--- config.mk ---
export PLATFORM = ihp-sg13g2
export DESIGN_NAME = lif_integrate_fire
export DESIGN_NICKNAME = d
export VERILOG_FILES = /design/src/rtl/lif_pkg.sv /design/src/rtl/lif_leak_calc.sv /design/src/rtl/lif_integrate_fire.sv
export SDC_FILE = /design/constraint.sdc
export NUM_CORES = 1
export LEC_CHECK = 0
export ABC_AREA = 1
export BUFFER_PORTS_ARGS = -buffer_cell sg13g2_buf_2
export CORE_ASPECT_RATIO = 0.5
export CORE_MARGIN = 20
export CORE_UTILIZATION = 50
export CTS_BUF_LIST = sg13g2_buf_8
export DETAILED_ROUTE_END_ITERATION = 6
export PLACE_DENSITY_LB_ADDON = 0.25
export SETUP_SLACK_MARGIN = 0.05
export SLEW_MARGIN = 20
export SYNTH_ARGS = -nofsm -noshare
export SYNTH_HDL_FRONTEND = slang
export SYNTH_SLANG_ARGS = --single-unit
--- constraint.sdc ---
create_clock -name clk -period 2.8 [get_ports clk]
set_clock_uncertainty 0.15 [all_clocks]
set_input_delay 0.14 -clock clk [delete_from_list [all_inputs] [get_ports clk]]
set_output_delay 0.14 -clock clk [all_outputs]
set_load 0.01 [all_outputs]
--- src/rtl/lif_pkg.sv ---
// Shared definitions for the LIF integrate-and-fire stage: FSM state type,
// default widths and a saturating-max helper.
package lif_pkg;

  typedef enum logic [1:0] {
    ST_IDLE,
    ST_LEAK,
    ST_UPDATE
  } state_t;

  localparam int unsigned DEFAULT_VMEM_W = 16;
  localparam int unsigned DEFAULT_SHIFT  = 4;

  function automatic logic [31:0] sat_max(input int unsigned width);
    if (width >= 32) return '1;
    return (32'd1 << width) - 32'd1;
  endfunction

endpackage

--- src/rtl/lif_leak_calc.sv ---
// Registered guaranteed-decay leak: (v >> SHIFT) + 1 for nonzero v, else 0.
module lif_leak_calc
  import lif_pkg::*;
#(
  parameter int unsigned VMEM_W = DEFAULT_VMEM_W,
  parameter int unsigned SHIFT  = DEFAULT_SHIFT
) (
  input  logic              clk,
  input  logic              rst_n,
  input  logic              en,
  input  logic [VMEM_W-1:0] v,
  output logic [VMEM_W-1:0] leak
);

  always_ff @(posedge clk) begin
    if (!rst_n) begin
      leak <= '0;
    end else if (en) begin
      leak <= (v != '0) ? (v >> SHIFT) + VMEM_W'(1) : '0;
    end
  end

endmodule

--- src/rtl/lif_integrate_fire.sv ---
// Time-multiplexed leak-integrate-fire stage for a bank of neurons.
// Optional spike counter enabled by defining LIF_SPIKE_COUNT_EN.
module lif_integrate_fire
  import lif_pkg::*;
#(
  parameter int unsigned VMEM_W        = DEFAULT_VMEM_W,
  parameter int unsigned NUM_NEURONS   = 8,
  parameter int unsigned IDX_W         = 3,
  parameter int unsigned SHIFT         = DEFAULT_SHIFT,
  parameter int unsigned THRESH        = 1000,
  parameter int unsigned REFRAC_EVENTS = 2
) (
  input  logic              clk,
  input  logic              rst_n,
  input  logic              clear_all,
  input  logic              in_valid,
  output logic              in_ready,
  input  logic [IDX_W-1:0]  in_idx,
  input  logic [VMEM_W-1:0] in_current,
  output logic              out_valid,
  output logic [IDX_W-1:0]  out_idx,
  output logic              out_spike,
  output logic [VMEM_W-1:0] out_vmem,
  output logic [15:0]       spike_count
);

  localparam int unsigned AW = (NUM_NEURONS > 1) ? $clog2(NUM_NEURONS) : 1;
  localparam int unsigned RW = (REFRAC_EVENTS > 0) ? $clog2(REFRAC_EVENTS + 1) : 1;
  localparam logic [31:0]       SAT32    = sat_max(VMEM_W);
  localparam logic [VMEM_W-1:0] VMAX     = SAT32[VMEM_W-1:0];
  localparam logic [VMEM_W-1:0] THR      = VMEM_W'(THRESH);
  localparam logic [IDX_W:0]    NN_V     = (IDX_W + 1)'(NUM_NEURONS);
  localparam logic [RW-1:0]     REFRAC_V = RW'(REFRAC_EVENTS);

  state_t state, state_nxt;

  logic [VMEM_W-1:0] vmem   [NUM_NEURONS];
  logic [RW-1:0]     refrac [NUM_NEURONS];

  logic [IDX_W-1:0]  idx_r;
  logic [VMEM_W-1:0] cur_r, v_r, leak_r;
  logic [VMEM_W:0]   sum_full;
  logic [VMEM_W-1:0] sum_sat;
  logic              fire, in_range;
  logic [AW-1:0]     slot_in, slot_r;

  assign slot_in  = in_idx[AW-1:0];
  assign slot_r   = idx_r[AW-1:0];
  assign in_range = {1'b0, in_idx} < NN_V;

  // Leak never exceeds v_r, so the subtraction cannot wrap; only the add can overflow.
  assign sum_full = {1'b0, v_r - leak_r} + {1'b0, cur_r};
  assign sum_sat  = sum_full[VMEM_W] ? VMAX : sum_full[VMEM_W-1:0];
  assign fire     = sum_sat >= THR;

  lif_leak_calc #(
    .VMEM_W(VMEM_W),
    .SHIFT (SHIFT)
  ) u_leak (
    .clk  (clk),
    .rst_n(rst_n),
    .en   (state == ST_LEAK),
    .v    (v_r),
    .leak (leak_r)
  );

  always_ff @(posedge clk) begin
    if (!rst_n) state <= ST_IDLE;
    else        state <= state_nxt;
  end

  always_comb begin
    state_nxt = state;
    in_ready  = (state == ST_IDLE);
    case (state)
      ST_IDLE:   if (in_valid && in_range) state_nxt = ST_LEAK;
      ST_LEAK:   state_nxt = ST_UPDATE;
      ST_UPDATE: state_nxt = ST_IDLE;
      default:   state_nxt = ST_IDLE;
    endcase
    if (clear_all) state_nxt = ST_IDLE;
  end

  always_ff @(posedge clk) begin
    if (!rst_n) begin
      for (int unsigned i = 0; i < NUM_NEURONS; i++) begin
        vmem[i]   <= '0;
        refrac[i] <= '0;
      end
      idx_r     <= '0;
      cur_r     <= '0;
      v_r       <= '0;
      out_valid <= 1'b0;
      out_idx   <= '0;
      out_spike <= 1'b0;
      out_vmem  <= '0;
    end else if (clear_all) begin
      for (int unsigned i = 0; i < NUM_NEURONS; i++) begin
        vmem[i]   <= '0;
        refrac[i] <= '0;
      end
      out_valid <= 1'b0;
    end else begin
      out_valid <= 1'b0;
      case (state)
        ST_IDLE: begin
          if (in_valid && in_range) begin
            idx_r <= in_idx;
            cur_r <= in_current;
            v_r   <= vmem[slot_in];
          end
        end
        ST_UPDATE: begin
          out_valid <= 1'b1;
          out_idx   <= idx_r;
          if (refrac[slot_r] != '0) begin
            vmem[slot_r]   <= '0;
            refrac[slot_r] <= refrac[slot_r] - RW'(1);
            out_spike      <= 1'b0;
            out_vmem       <= '0;
          end else if (fire) begin
            vmem[slot_r]   <= '0;
            refrac[slot_r] <= REFRAC_V;
            out_spike      <= 1'b1;
            out_vmem       <= '0;
          end else begin
            vmem[slot_r]   <= sum_sat;
            out_spike      <= 1'b0;
            out_vmem       <= sum_sat;
          end
        end
        default: ;
      endcase
    end
  end

`ifdef LIF_SPIKE_COUNT_EN
  always_ff @(posedge clk) begin
    if (!rst_n) begin
      spike_count <= '0;
    end else if (out_valid && out_spike && (spike_count != '1)) begin
      spike_count <= spike_count + 16'd1;
    end
  end
`else
  assign spike_count = '0;
`endif

endmodule

Word-level counts from Yosys, hierarchy flattened --
Memory sizes are Yosys's and may differ from the RTL's. A register that Yosys moved wholly into a read port is not among the register bits. Cells that the tools add are included.
Storage, ports and cells: output and inout bits 38, bits of input ports 23, memories 2, latch bits 0, logic and storage cells 103, RAM bits 144, flip-flop bits (word level) 58, ROM bits 0
Memory list:
- vmem | depth 8, bits a word 16, rd ports 1, clocked after memory_dff 1, wr ports 8, RTL line lif_integrate_fire.sv:37 | logic [VMEM_W-1:0] vmem [NUM_NEURONS];
- refrac | depth 8, bits a word 2, rd ports 1, clocked after memory_dff 1, wr ports 8, RTL line lif_integrate_fire.sv:38 | logic [RW-1:0] refrac [NUM_NEURONS];
Cells by class: $mul 0, bitwise gates (word level) 21, add/subtract/negate cells 4, shift-type cells 0, reduce and logical (&&, ||, !) cells 9, mux-type cells 55, div/mod/pow operators 0, equal/unequal tests 3, order comparisons 1
Operators with widths (count):
- two-way mux 16 bit | 15
- two-way mux 1 bit | 24
- two-way mux 2 bit | 11
- OR 1 bit | 19
- adder 16 x 16 -> 17 bit | 1
- greater-or-equal comparator 16 x 10 -> 1 bit (second input constant) | 1
- nonzero test 16 bit | 1
- OR reduction 16 bit | 1
- subtractor 16 bit | 1
- adder 12 x 1 -> 13 bit (second input constant) | 1
- two-way mux 3 bit | 4
- one-hot mux 2 bit (2 select lines) | 1
- OR reduction 2 bit | 2
- AND reduction 3 bit | 1
- equality test 2 x 1 -> 1 bit (second input constant) | 1
- equality test 2 bit (second input constant) | 1
- logical NOT 2 bit | 1
- != test 2 bit (second input constant) | 1
- NOT 1 bit | 2
- AND reduction 2 bit | 1
- nonzero test 2 bit | 1
- subtractor 2 x 1 -> 2 bit (second input constant) | 1
- logical NOT 1 bit | 1

Longest topological paths before layout --
Gate-level depths: netlist of the first run.
depth after elaboration 14, mapped depth 36, depth with buffers taken out 34

Modules after synthesis --
Synthesis of the first run repeated with hierarchy kept, for this count alone.
Second synthesis, totals: cells, all modules 1110, area total of the unflattened synthesis 16013.7 um^2
By module, submodules not included:
- lif_integrate_fire | cells an instance 1027, seq. area each 7103.4 um^2, area an instance 14712.8 um^2, times used 1
- lif_leak_calc | cells an instance 83, seq. area each 636.9 um^2, area an instance 1300.9 um^2, times used 1

Worst setup path before layout of the first run --
Ideal clock, no wire load.
kind register to register, start reg v_r[1], read port of vmem, end reg out_vmem[0], path buffers 3, library setup time 128 ps, arrival time 2277 ps, cell stages (with the launch flop) 32, clock period less this slack 2555 ps, path slack 245 ps, cell sequence dfrbpq_1 -> inv_1 -> nand2_1 -> nand2_1 -> nand2_1 -> nand3_1 -> a21oi_2 -> o21ai_1 -> a21oi_2 -> nor2_1 -> nor3_1 -> nor2b_2 -> nand2_1 -> nand2_2 -> nand2_1 -> nand2_2 -> nand2_1 -> nand2_2 -> nand3_1 -> nand2_2 -> nand3_1 -> nand2_2 -> a21oi_1 -> buf_8 -> o21ai_1 -> nand2_2 -> nor2_2 -> nor3_2 -> buf_8 -> buf_8 -> nand3_1 -> o21ai_1
On the way: longest elaborated chain between the ends 6
RTL lines:
- start: declaration | RTL line lif_integrate_fire.sv:41 | logic [VMEM_W-1:0] cur_r, v_r, leak_r;
- subtractor 16 bit (*) | RTL line lif_integrate_fire.sv:52 | assign sum_full = {1'b0, v_r - leak_r} + {1'b0, cur_r};
- adder 16 x 16 -> 17 bit (*) | RTL line lif_integrate_fire.sv:52
- two-way mux 16 bit (*) | RTL line lif_integrate_fire.sv:53 | assign sum_sat = sum_full[VMEM_W] ? VMAX : sum_full[VMEM_W-1:0];
- greater-or-equal comparator 16 x 10 -> 1 bit | RTL line lif_integrate_fire.sv:54 | assign fire = sum_sat >= THR;
- two-way mux 16 bit (*) | RTL line lif_integrate_fire.sv:121 | end else if (fire) begin
- two-way mux 16 bit (*) | RTL line lif_integrate_fire.sv:116 | if (refrac[slot_r] != '0) begin
- end signal: assignment | RTL line lif_integrate_fire.sv:129 | out_vmem <= sum_sat;
- end: declaration | RTL line lif_integrate_fire.sv:23 | output logic [VMEM_W-1:0] out_vmem,
Mark *: on every way between the ends. The rest lies on a longest branch, timed or not. A chain may end at the register's enable or synchronous reset.

==> out/metrics.cfg, run 1 <==
[setup_path]
cp.required_ns = 2.83
critPathTopFamily = simple AND/OR/NAND/NOR gates
max_stage_delay_ns = 0.20
endpoint_kind = flip-flop
path_buf_inv = 8
arrival_ns = 2.92
slowest_stage = dfrbpq_2
crit_top_cell = nand2_2
critical_path.max_fanout = 7
critical_path_class = reg2reg
start_kind = flip-flop

[cells_and_area]
final_cell_mix = 202 x nand2_1, 152 x tiehi, 148 x dfrbpq_1
instances_no_fill = 1451
area_growth_syn_to_layout_pct = 27.0
layout_commonest_cell = nand2_1
final_nets = 1468
final_layout_size_suffix_gt1_share_pct = 15.4
antennaDiodeCount = 0

[global_route]
overflow = 0
grt_util_metal3_pct = 15.5
gr-max-usage-layer = Metal2
track_usage_pct = 9.50
use_metal4_pct = 0.308
antenna_found_initial = 0
grt_pass1_wl_um = 53300
use_metal2_pct = 23.2
grt_max_degree = 17
grt_pass1_vias = 7931

[timing]
min_period_ns = 2.89
fin_crit_sh_pct = 103
slew_headroom_pct = 76.9
fmax_mhz = 346
rsz0062_at_grt = true
slew_violations = 0
finalHoldViolCount = 0
tightest_slew_ns = 0.579
worst_slack_ns = -0.0928
final-setup-viol-count = 93
tns_ns = -3.12
drv_fanout = 1

[detailed_routing]
viasPerCell = 5.68
drt-pass1-iter-count = 4
drt-metal2-wl_um = 17900
vias = 8242
antenna_left = 0
initialDrtViolationCount = 488
wl_per_cell_um = 24.5
dr_wl_metal3_um = 15800
drc_errors = 0
dr_wl_metal4_um = 1840
wl_um = 35600

[pwr]
switchingPower_mw = 1.32
power_leakage_nw = 776
swShare_pct = 21.9
ir_drop_mv = 5.38
sequentialPowerShare_pct = 49.8
p_int_mw = 4.70
combPwrFrac_pct = 16.7
clkPwrFrac_pct = 33.5
power.density_mw_per_mm2 = 302

[synth]
ys_types = 32
avgSynthCellArea_um2 = 14.4
yosys.area.top_type_share_pct = 47.4
netlist_area_mm2 = 0.0157
synth_seq_cells = 152
ys_seq_area_share_pct = 47.4
synth_flop_cell = dfrbpq_1
yosys-top-cells-area = dfrbpq_1 47%, nand2_1 10%, o21ai_1 6.6%, nand4_1 5.8%, buf_1 3.7%
ys_warn_count = 1
yosys.area.top_type = dfrbpq_1
netlist_instances = 1088

[cts]
clock_latency_ns = 0.31
clkTransAtPathRegs_ns = 0.03
cts_buffer_depth = 3
root_buffer = buf_8
cts_buffers = 49
cts_tree = built
htreeDepth = 5
clock_sinks = 152

[flow_run]
cap_violations = 0

[floorplan]
start_util_pct = 51.9
rows = 32
fp.dieArea_mm2 = 0.0480
ios = 61
fp.dieH_um = 165
taps = 0
die_x_um = 291
coreArea_mm2 = 0.0302

[placed_design]
dp_hpwl_um = 26100
portBuffers = 38
gp_congestion = 0.480
place_inst = 1326

[hold_path]
min_path_type = reg2reg

[run_status]
violations = fanout limit, setup timing
status = finished with violations

[power groups by stage]
| stage | Combinational, mW | Clock, mW | Sequential (mW) |
|---|---|---|---|
| after floorplan | 0.544 | 0 | 3.01 |
| after global placement | 0.718 | 0 | 3.02 |
| after detailed placement | 0.729 | 0 | 3.02 |
| after CTS | 0.827 | 2.02 | 3.00 |
| after global routing | 1.07 | 2.11 | 3.00 |
| final | 1.00 | 2.02 | 3.00 |
[registers in the layout (all words and copies together) (netlist names), named ones only]
| name | count |
|---|---|
| u_leak.leak | 7 |
| out_spike | 1 |
| refrac | 16 |
| out_valid | 1 |
| vmem | 80 |
| out_idx | 3 |
| state | 2 |
| cur_r | 16 |
| v_r | 10 |
| idx_r | 3 |
| out_vmem | 10 |
[worst paths after layout]
path	slack, ns	end	cells past startpoint	start
max	-0.09	vmem[1][7]	31	u_leak.leak[1]
min	0.14	out_vmem[3]	2	out_vmem[3]
max reg2reg	-0.09	vmem[1][7]	31	u_leak.leak[1]
min reg2reg	0.14	out_vmem[3]	2	out_vmem[3]
[stage by stage]
stage,total power [mW],hold WS [ns],utilization [%],setup WS (ns),instance area [um2]
2_1_floorplan,3.56,0.118,-,0.245,16900
3_3_place_gp,3.74,0.132,57.0,0.0546,17300
3_5_place_dp,3.75,0.136,57.0,-0.0968,17300
4_1_cts,5.84,0.144,63.7,0.0459,19300
5_1_grt,6.18,0.153,65.9,-0.310,19900
6_report,6.01,0.141,65.9,-0.0928,19900
[synthesized netlist by cell type, drive strengths merged (6+ instances only)]
library cell,n
nand2,256
dfrbpq,152
o21ai,115
inv,109
buf,95
nand4,83
nor2,81
a21oi,64
nand3,49
xnor2,19
nand2b,14
nor3,14
a221oi,10
nor2b,8
xor2,6
[tightest hold or removal path: stages (launching register included)]
cell and delay [ns]:
dfrbpq_1 0.17, inv_1 0.03, o21ai_1 0.05
[repair_timing]
item | 4_1_cts | 5_1_grt
setup buffers | 34 | 16
endpoints found under the setup margin | 100 | 107
gates resized for setup | 39 | 70
pin swaps | 21 | 41
hold buffers | 20 | 0
hold endpoints to repair | 26 | 0
[cell families after synthesis]
logic type	Yosys count	synth area share, %
compound gates	195	11.8
xor+xnor	25	2.31
buf+inv	204	10.8
flops	152	47.4
mux	2	0.231
other cells	2	0.0925
simple gates	508	27.3
[routing by layer]
layer	up-vias	share of wire, %
Metal1	4243	-
Metal2	3688	50
Metal3	309	45
Metal4	2	5.2
Metal5	-	0.067
[cell type report]
cell class                      instances  area [um2]
Tie cell                              174        1260
Clock inverter                          8        43.5
Clock buffer                           49        1160
Fill cell                            1504       10300
Inverter                              109         619
Sequential cell                       152        7450
Multi-Input combinational cell        730        6690
Timing Repair Buffer                  229        2720
Power figures use the tool's default switching activity.
==> run 2, diff against run 1 <==
Settings changed: BUFFER_PORTS_ARGS -buffer_cell sg13g2_buf_2 to -buffer_cell sg13g2_buf_4, CTS_CLUSTER_DIAMETER set to 60.
==> out/metrics.cfg, run 2 (same netlist as run 1, synthesis figures left out) <==
[timing]
tightest_slew_ns = 0.518  ; was 0.579 ns
min_period_ns = 2.91  ; was 2.89 ns
rsz0062_at_grt = true  ; unchanged
slew_headroom_pct = 79.3  ; was 76.9%
slew_violations = 0  ; unchanged
fmax_mhz = 344  ; was 346 MHz
drv_fanout = 1  ; unchanged
final-setup-viol-count = 91  ; was 93
fin_crit_sh_pct = 104  ; was 103%
worst_slack_ns = -0.107  ; was -0.0928 ns
whs_ns = 0.0774  ; was 0.141 ns
finalHoldViolCount = 0  ; unchanged

[pwr]
clkPwrFrac_pct = 33.4  ; was 33.5%
ir_drop_mv = 15.7  ; was 5.38 mV
swShare_pct = 21.4  ; was 21.9%
combPwrFrac_pct = 16.3  ; was 16.7%
p_int_mw = 4.68  ; was 4.70 mW
switchingPower_mw = 1.28  ; was 1.32 mW
power.density_mw_per_mm2 = 300  ; was 302 mW/mm2
sequentialPowerShare_pct = 50.3  ; was 49.8%
power_mw = 5.96  ; was 6.01 mW
power_leakage_nw = 780  ; was 776 nW

[floorplan]
taps = 0  ; unchanged
start_util_pct = 51.9  ; unchanged
fp.dieH_um = 165  ; unchanged
die_x_um = 291  ; unchanged
coreArea_mm2 = 0.0302  ; unchanged
ios = 61  ; unchanged
fp.dieArea_mm2 = 0.0480  ; unchanged
rows = 32  ; unchanged

[cts]
htreeDepth = 5  ; unchanged
clkTransAtPathRegs_ns = 0.03  ; about the same
clock_latency_ns = 0.30  ; was 0.31 ns
cts_tree = built  ; unchanged
cts_buffers = 49  ; unchanged
root_buffer = buf_8  ; unchanged
cts_buffer_depth = 3  ; unchanged
clock_sinks = 152  ; unchanged

[setup_path]
start_kind = flip-flop  ; unchanged
endpoint_kind = flip-flop  ; unchanged
critical_path_class = reg2reg  ; unchanged
arrival_ns = 2.93  ; was 2.92 ns
slowest_stage = dfrbpq_2  ; unchanged
cp.required_ns = 2.83  ; about the same
crit_top_cell = nand2_2  ; unchanged
max_stage_delay_ns = 0.20  ; about the same
critical_path.max_fanout = 8  ; was 7

[cells_and_area]
layout_commonest_cell = nand2_1  ; unchanged
final_cell_mix = 194 x nand2_1, 152 x tiehi, 149 x dfrbpq_1  ; was 202 x nand2_1, 152 x tiehi, 148 x dfrbpq_1
fillers = 1496  ; was 1,504
final_nets = 1462  ; was 1,468
top_regs = vmem x80, cur_r x16, refrac x16  ; unchanged
area_growth_syn_to_layout_pct = 26.7  ; was 27.0%
fin_util_pct = 65.8  ; was 65.9%
antennaDiodeCount = 0  ; unchanged
final_layout_size_suffix_gt1_share_pct = 15.5  ; was 15.4%
finalInstanceArea_mm2 = 0.0199  ; about the same
top_register = vmem  ; unchanged
largest_reg_flops = 80  ; unchanged

[flow_run]
cap_violations = 0  ; unchanged

[placed_design]
dp_slack_ns = -0.109  ; was -0.0968 ns
place_area_mm2 = 0.0176  ; was 0.0173 mm2
dp_hpwl_um = 25900  ; was 26,100 um
portBuffers = 38  ; unchanged
gp_congestion = 0.484  ; was 0.480

[detailed_routing]
vias = 8103  ; was 8,242
initialDrtViolationCount = 448  ; was 488
wl_um = 34300  ; was 35,600 um
drt-pass1-iter-count = 5  ; was 4
wl_per_cell_um = 23.8  ; was 24.5 um
drc_errors = 0  ; unchanged
viasPerCell = 5.61  ; was 5.68
antenna_left = 0  ; unchanged

[hold_path]
min_path_type = in2reg  ; was reg2reg

[run_status]
status = finished with violations  ; unchanged
violations = fanout limit, setup timing  ; unchanged

[global_route]
overflow = 0  ; unchanged
antenna_found_initial = 0  ; unchanged
track_usage_pct = 9.31  ; was 9.50%
grt_pass1_vias = 8016  ; was 7,931
grt_max_degree = 17  ; unchanged
grt_pass1_wl_um = 52700  ; was 53,300 um

## run 2: layer usage
layer   wire [um]  track usage, %  vias to the layer above
Metal4       1430           0.346                        4
Metal1          -               -                     4226
Metal3      15900            15.7                      246
Metal5         20               0                        -
Metal2      17000            22.0                     3627
## run 2: worst paths after layout
kind	from	cells past startpoint	endpoint	slack (ns)
max	u_leak.leak[1]	33	vmem[4][9]	-0.11
min	in_valid	3	cur_r[15]	0.08
max reg2reg	u_leak.leak[1]	33	vmem[4][9]	-0.11
min reg2reg	vmem[4][2]	2	vmem[4][2]	0.14
## run 2: cell type report
type,instances,area [um2],area share [%]
flip-flops and latches,152,7450,37.5
clock buffers,49,1160,5.81
inverters,109,617,3.10
tie cells,174,1260,6.35
clock inverters,8,43.5,0.219
multi-input cells,730,6710,33.7
repair buffers,223,2650,13.3
## run 2: repair_timing
action | 4_1_cts | 5_1_grt
setup buffers | 37 | 20
endpoints found under the setup margin | 106 | 107
hold buffers | 19 | 0
cloned | 0 | 0
pin swaps | 30 | 32
hold endpoints to repair | 27 | 0
resized for setup | 32 | 42
## run 2: critical path, delay by kind of cell, from the launching register on
family          cells  cell delay (ns)
buf+inv             8             0.58
flops               1             0.20
compound gates      4             0.40
simple gates       21             1.43
## run 2: stage by stage
stage | setup TNS, ns | cells
2_1_floorplan | 0 | 1260
3_3_place_gp | 0 | 1316
3_5_place_dp | -4.36 | 1316
4_1_cts | 0 | 1429
5_1_grt | -25.52 | 1445
6_report | -3.22 | 1445
## run 2: power groups by stage
stage	sequential (mW)	clock [mW]	combinational (mW)
after floorplan	3.01	0	0.544
after global placement	3.02	0	0.778
after detailed placement	3.02	0	0.787
after CTS	3.00	2.00	0.876
after global routing	3.00	2.10	1.04
final	3.00	1.99	0.975
==> run 3, diff against run 2 <==
Settings changed: SKIP_CTS_REPAIR_TIMING set to 1.
==> out/metrics.cfg, run 3 (same netlist as run 1, synthesis figures left out) <==
[cells_and_area]
finalInstanceArea_mm2 = 0.0195  ; was 0.0199 mm2
final_cell_mix = 195 x nand2_1, 152 x tiehi, 149 x dfrbpq_1  ; was 194 x nand2_1, 152 x tiehi, 149 x dfrbpq_1
area_growth_syn_to_layout_pct = 24.3  ; was 26.7%
largest_reg_flops = 80  ; unchanged
layout_commonest_cell = nand2_1  ; unchanged
antennaDiodeCount = 0  ; unchanged
top_regs = vmem x80, cur_r x16, refrac x16  ; unchanged
top_register = vmem  ; unchanged
final_nets = 1430  ; was 1,462
final_layout_size_suffix_gt1_share_pct = 15.3  ; was 15.5%

[setup_path]
slowest_stage = dfrbpq_2  ; unchanged
critical_path_class = reg2reg  ; unchanged
critical_path.max_fanout = 8  ; unchanged
start_kind = flip-flop  ; unchanged
cp.required_ns = 2.83  ; about the same
crit_top_cell = nand2_2  ; unchanged
endpoint_kind = flip-flop  ; unchanged
arrival_ns = 2.92  ; was 2.93 ns
max_stage_delay_ns = 0.21  ; was 0.20 ns
r2r_slack_ns = -0.09  ; was -0.11 ns
worstRegToRegCells = 31  ; was 33

[global_route]
track_usage_pct = 9.04  ; was 9.31%
grt_pass1_wl_um = 51100  ; was 52,700 um
overflow = 0  ; unchanged
antenna_found_initial = 0  ; unchanged
grt_pass1_vias = 7754  ; was 8,016
grt_max_degree = 17  ; unchanged

[floorplan]
fp.dieH_um = 165  ; unchanged
fp.dieArea_mm2 = 0.0480  ; unchanged
die_x_um = 291  ; unchanged
taps = 0  ; unchanged
rows = 32  ; unchanged
ios = 61  ; unchanged
start_util_pct = 51.9  ; unchanged
coreArea_mm2 = 0.0302  ; unchanged

[timing]
slew_headroom_pct = 76.1  ; was 79.3%
final-setup-viol-count = 91  ; unchanged
fmax_mhz = 346  ; was 344 MHz
slew_violations = 0  ; unchanged
tns_ns = -4.03  ; was -3.22 ns
finalHoldViolCount = 2  ; was 0
worst_slack_ns = -0.0936  ; was -0.107 ns
rsz0062_at_grt = true  ; unchanged
tightest_slew_ns = 0.599  ; was 0.518 ns
min_period_ns = 2.89  ; was 2.91 ns
drv_fanout = 1  ; unchanged
fin_crit_sh_pct = 103  ; was 104%
whs_ns = -0.000324  ; was 0.0774 ns

[flow_run]
cap_violations = 0  ; unchanged

[cts]
cts_buffer_depth = 3  ; unchanged
htreeDepth = 5  ; unchanged
clock_sinks = 152  ; unchanged
clkTransAtPathRegs_ns = 0.03  ; about the same
cts_tree = built  ; unchanged
root_buffer = buf_8  ; unchanged
cts_buffers = 49  ; unchanged
clock_latency_ns = 0.30  ; about the same

[pwr]
power_leakage_nw = 793  ; was 780 nW
ir_drop_mv = 8.40  ; was 15.7 mV
power.density_mw_per_mm2 = 301  ; was 300 mW/mm2

[detailed_routing]
antenna_left = 0  ; unchanged
wl_um = 33900  ; was 34,300 um
vias = 7957  ; was 8,103
drt-pass1-iter-count = 5  ; unchanged
drc_errors = 0  ; unchanged
dr_wl_metal4_um = 1250  ; was 1430 um
viasPerCell = 5.63  ; was 5.61
wl_per_cell_um = 24.0  ; was 23.8 um
dr_wl_metal3_um = 15800  ; was 15,900 um
initialDrtViolationCount = 418  ; was 448
drt-metal2-wl_um = 16800  ; was 17,000 um

[placed_design]
portBuffers = 38  ; unchanged
place_area_mm2 = 0.0176  ; unchanged
gp_congestion = 0.484  ; unchanged
dp_hpwl_um = 25900  ; unchanged

[hold_path]
min_path_type = in2reg  ; unchanged
hold-path-cell-count = 3  ; unchanged

[run_status]
status = finished with violations  ; unchanged
violations = hold timing, fanout limit, setup timing  ; was fanout limit, setup timing

[run 3: per-layer routing]
layer	GRT usage [%]	vias to the layer above	share of wire [%]
Metal5	0	-	0.0030
Metal1	-	4159	-
Metal4	0.112	2	3.7
Metal3	15.6	229	47
Metal2	21.2	3567	50
[run 3: final timing paths]
| path | from | end |
|---|---|---|
| worst max-delay path | v_r[1] | vmem[4][9] |
| worst min-delay path | in_idx[1] | idx_r[1] |
| worst max register to register | v_r[1] | vmem[4][9] |
| worst min register to register | vmem[4][2] | vmem[4][2] |
[run 3: where the power goes]
part | switching (mW) | internal [mW]
sequential | 0.0159 | 2.98
combinational | 0.539 | 0.354
clock | 0.705 | 1.29
[run 3: per-stage QoR]
stage               utilization (%)  hold WS (ns)  setup slack, ns  power (mW)  instances
floorplan                         -         0.118            0.245        3.56       1260
global placement               58.1         0.133          0.00199        3.80       1316
detailed placement             58.1         0.135           -0.109        3.81       1316
CTS                            62.1        -0.132           -0.141        5.79       1373
global route                   64.5        0.0124           -0.326        6.06       1413
finish                         64.5     -0.000324          -0.0936        5.88       1413
[run 3: worst max-delay path, delay by kind of cell, from the launching register on]
kind	cells	cell delay, ns
compound gates	3	0.33
buf+inv	4	0.34
flops	1	0.21
simple gates	24	1.72
[run 3: layout make-up]
cell class / instances / area [um2]
inverters: 109 / 617
clock inverters: 8 / 43.5
multi-input cells: 730 / 6710
clock buffers: 49 / 1160
flip-flops and latches: 152 / 7450
fillers: 1535 / 10700
repair buffers: 191 / 2280
tie cells: 174 / 1260
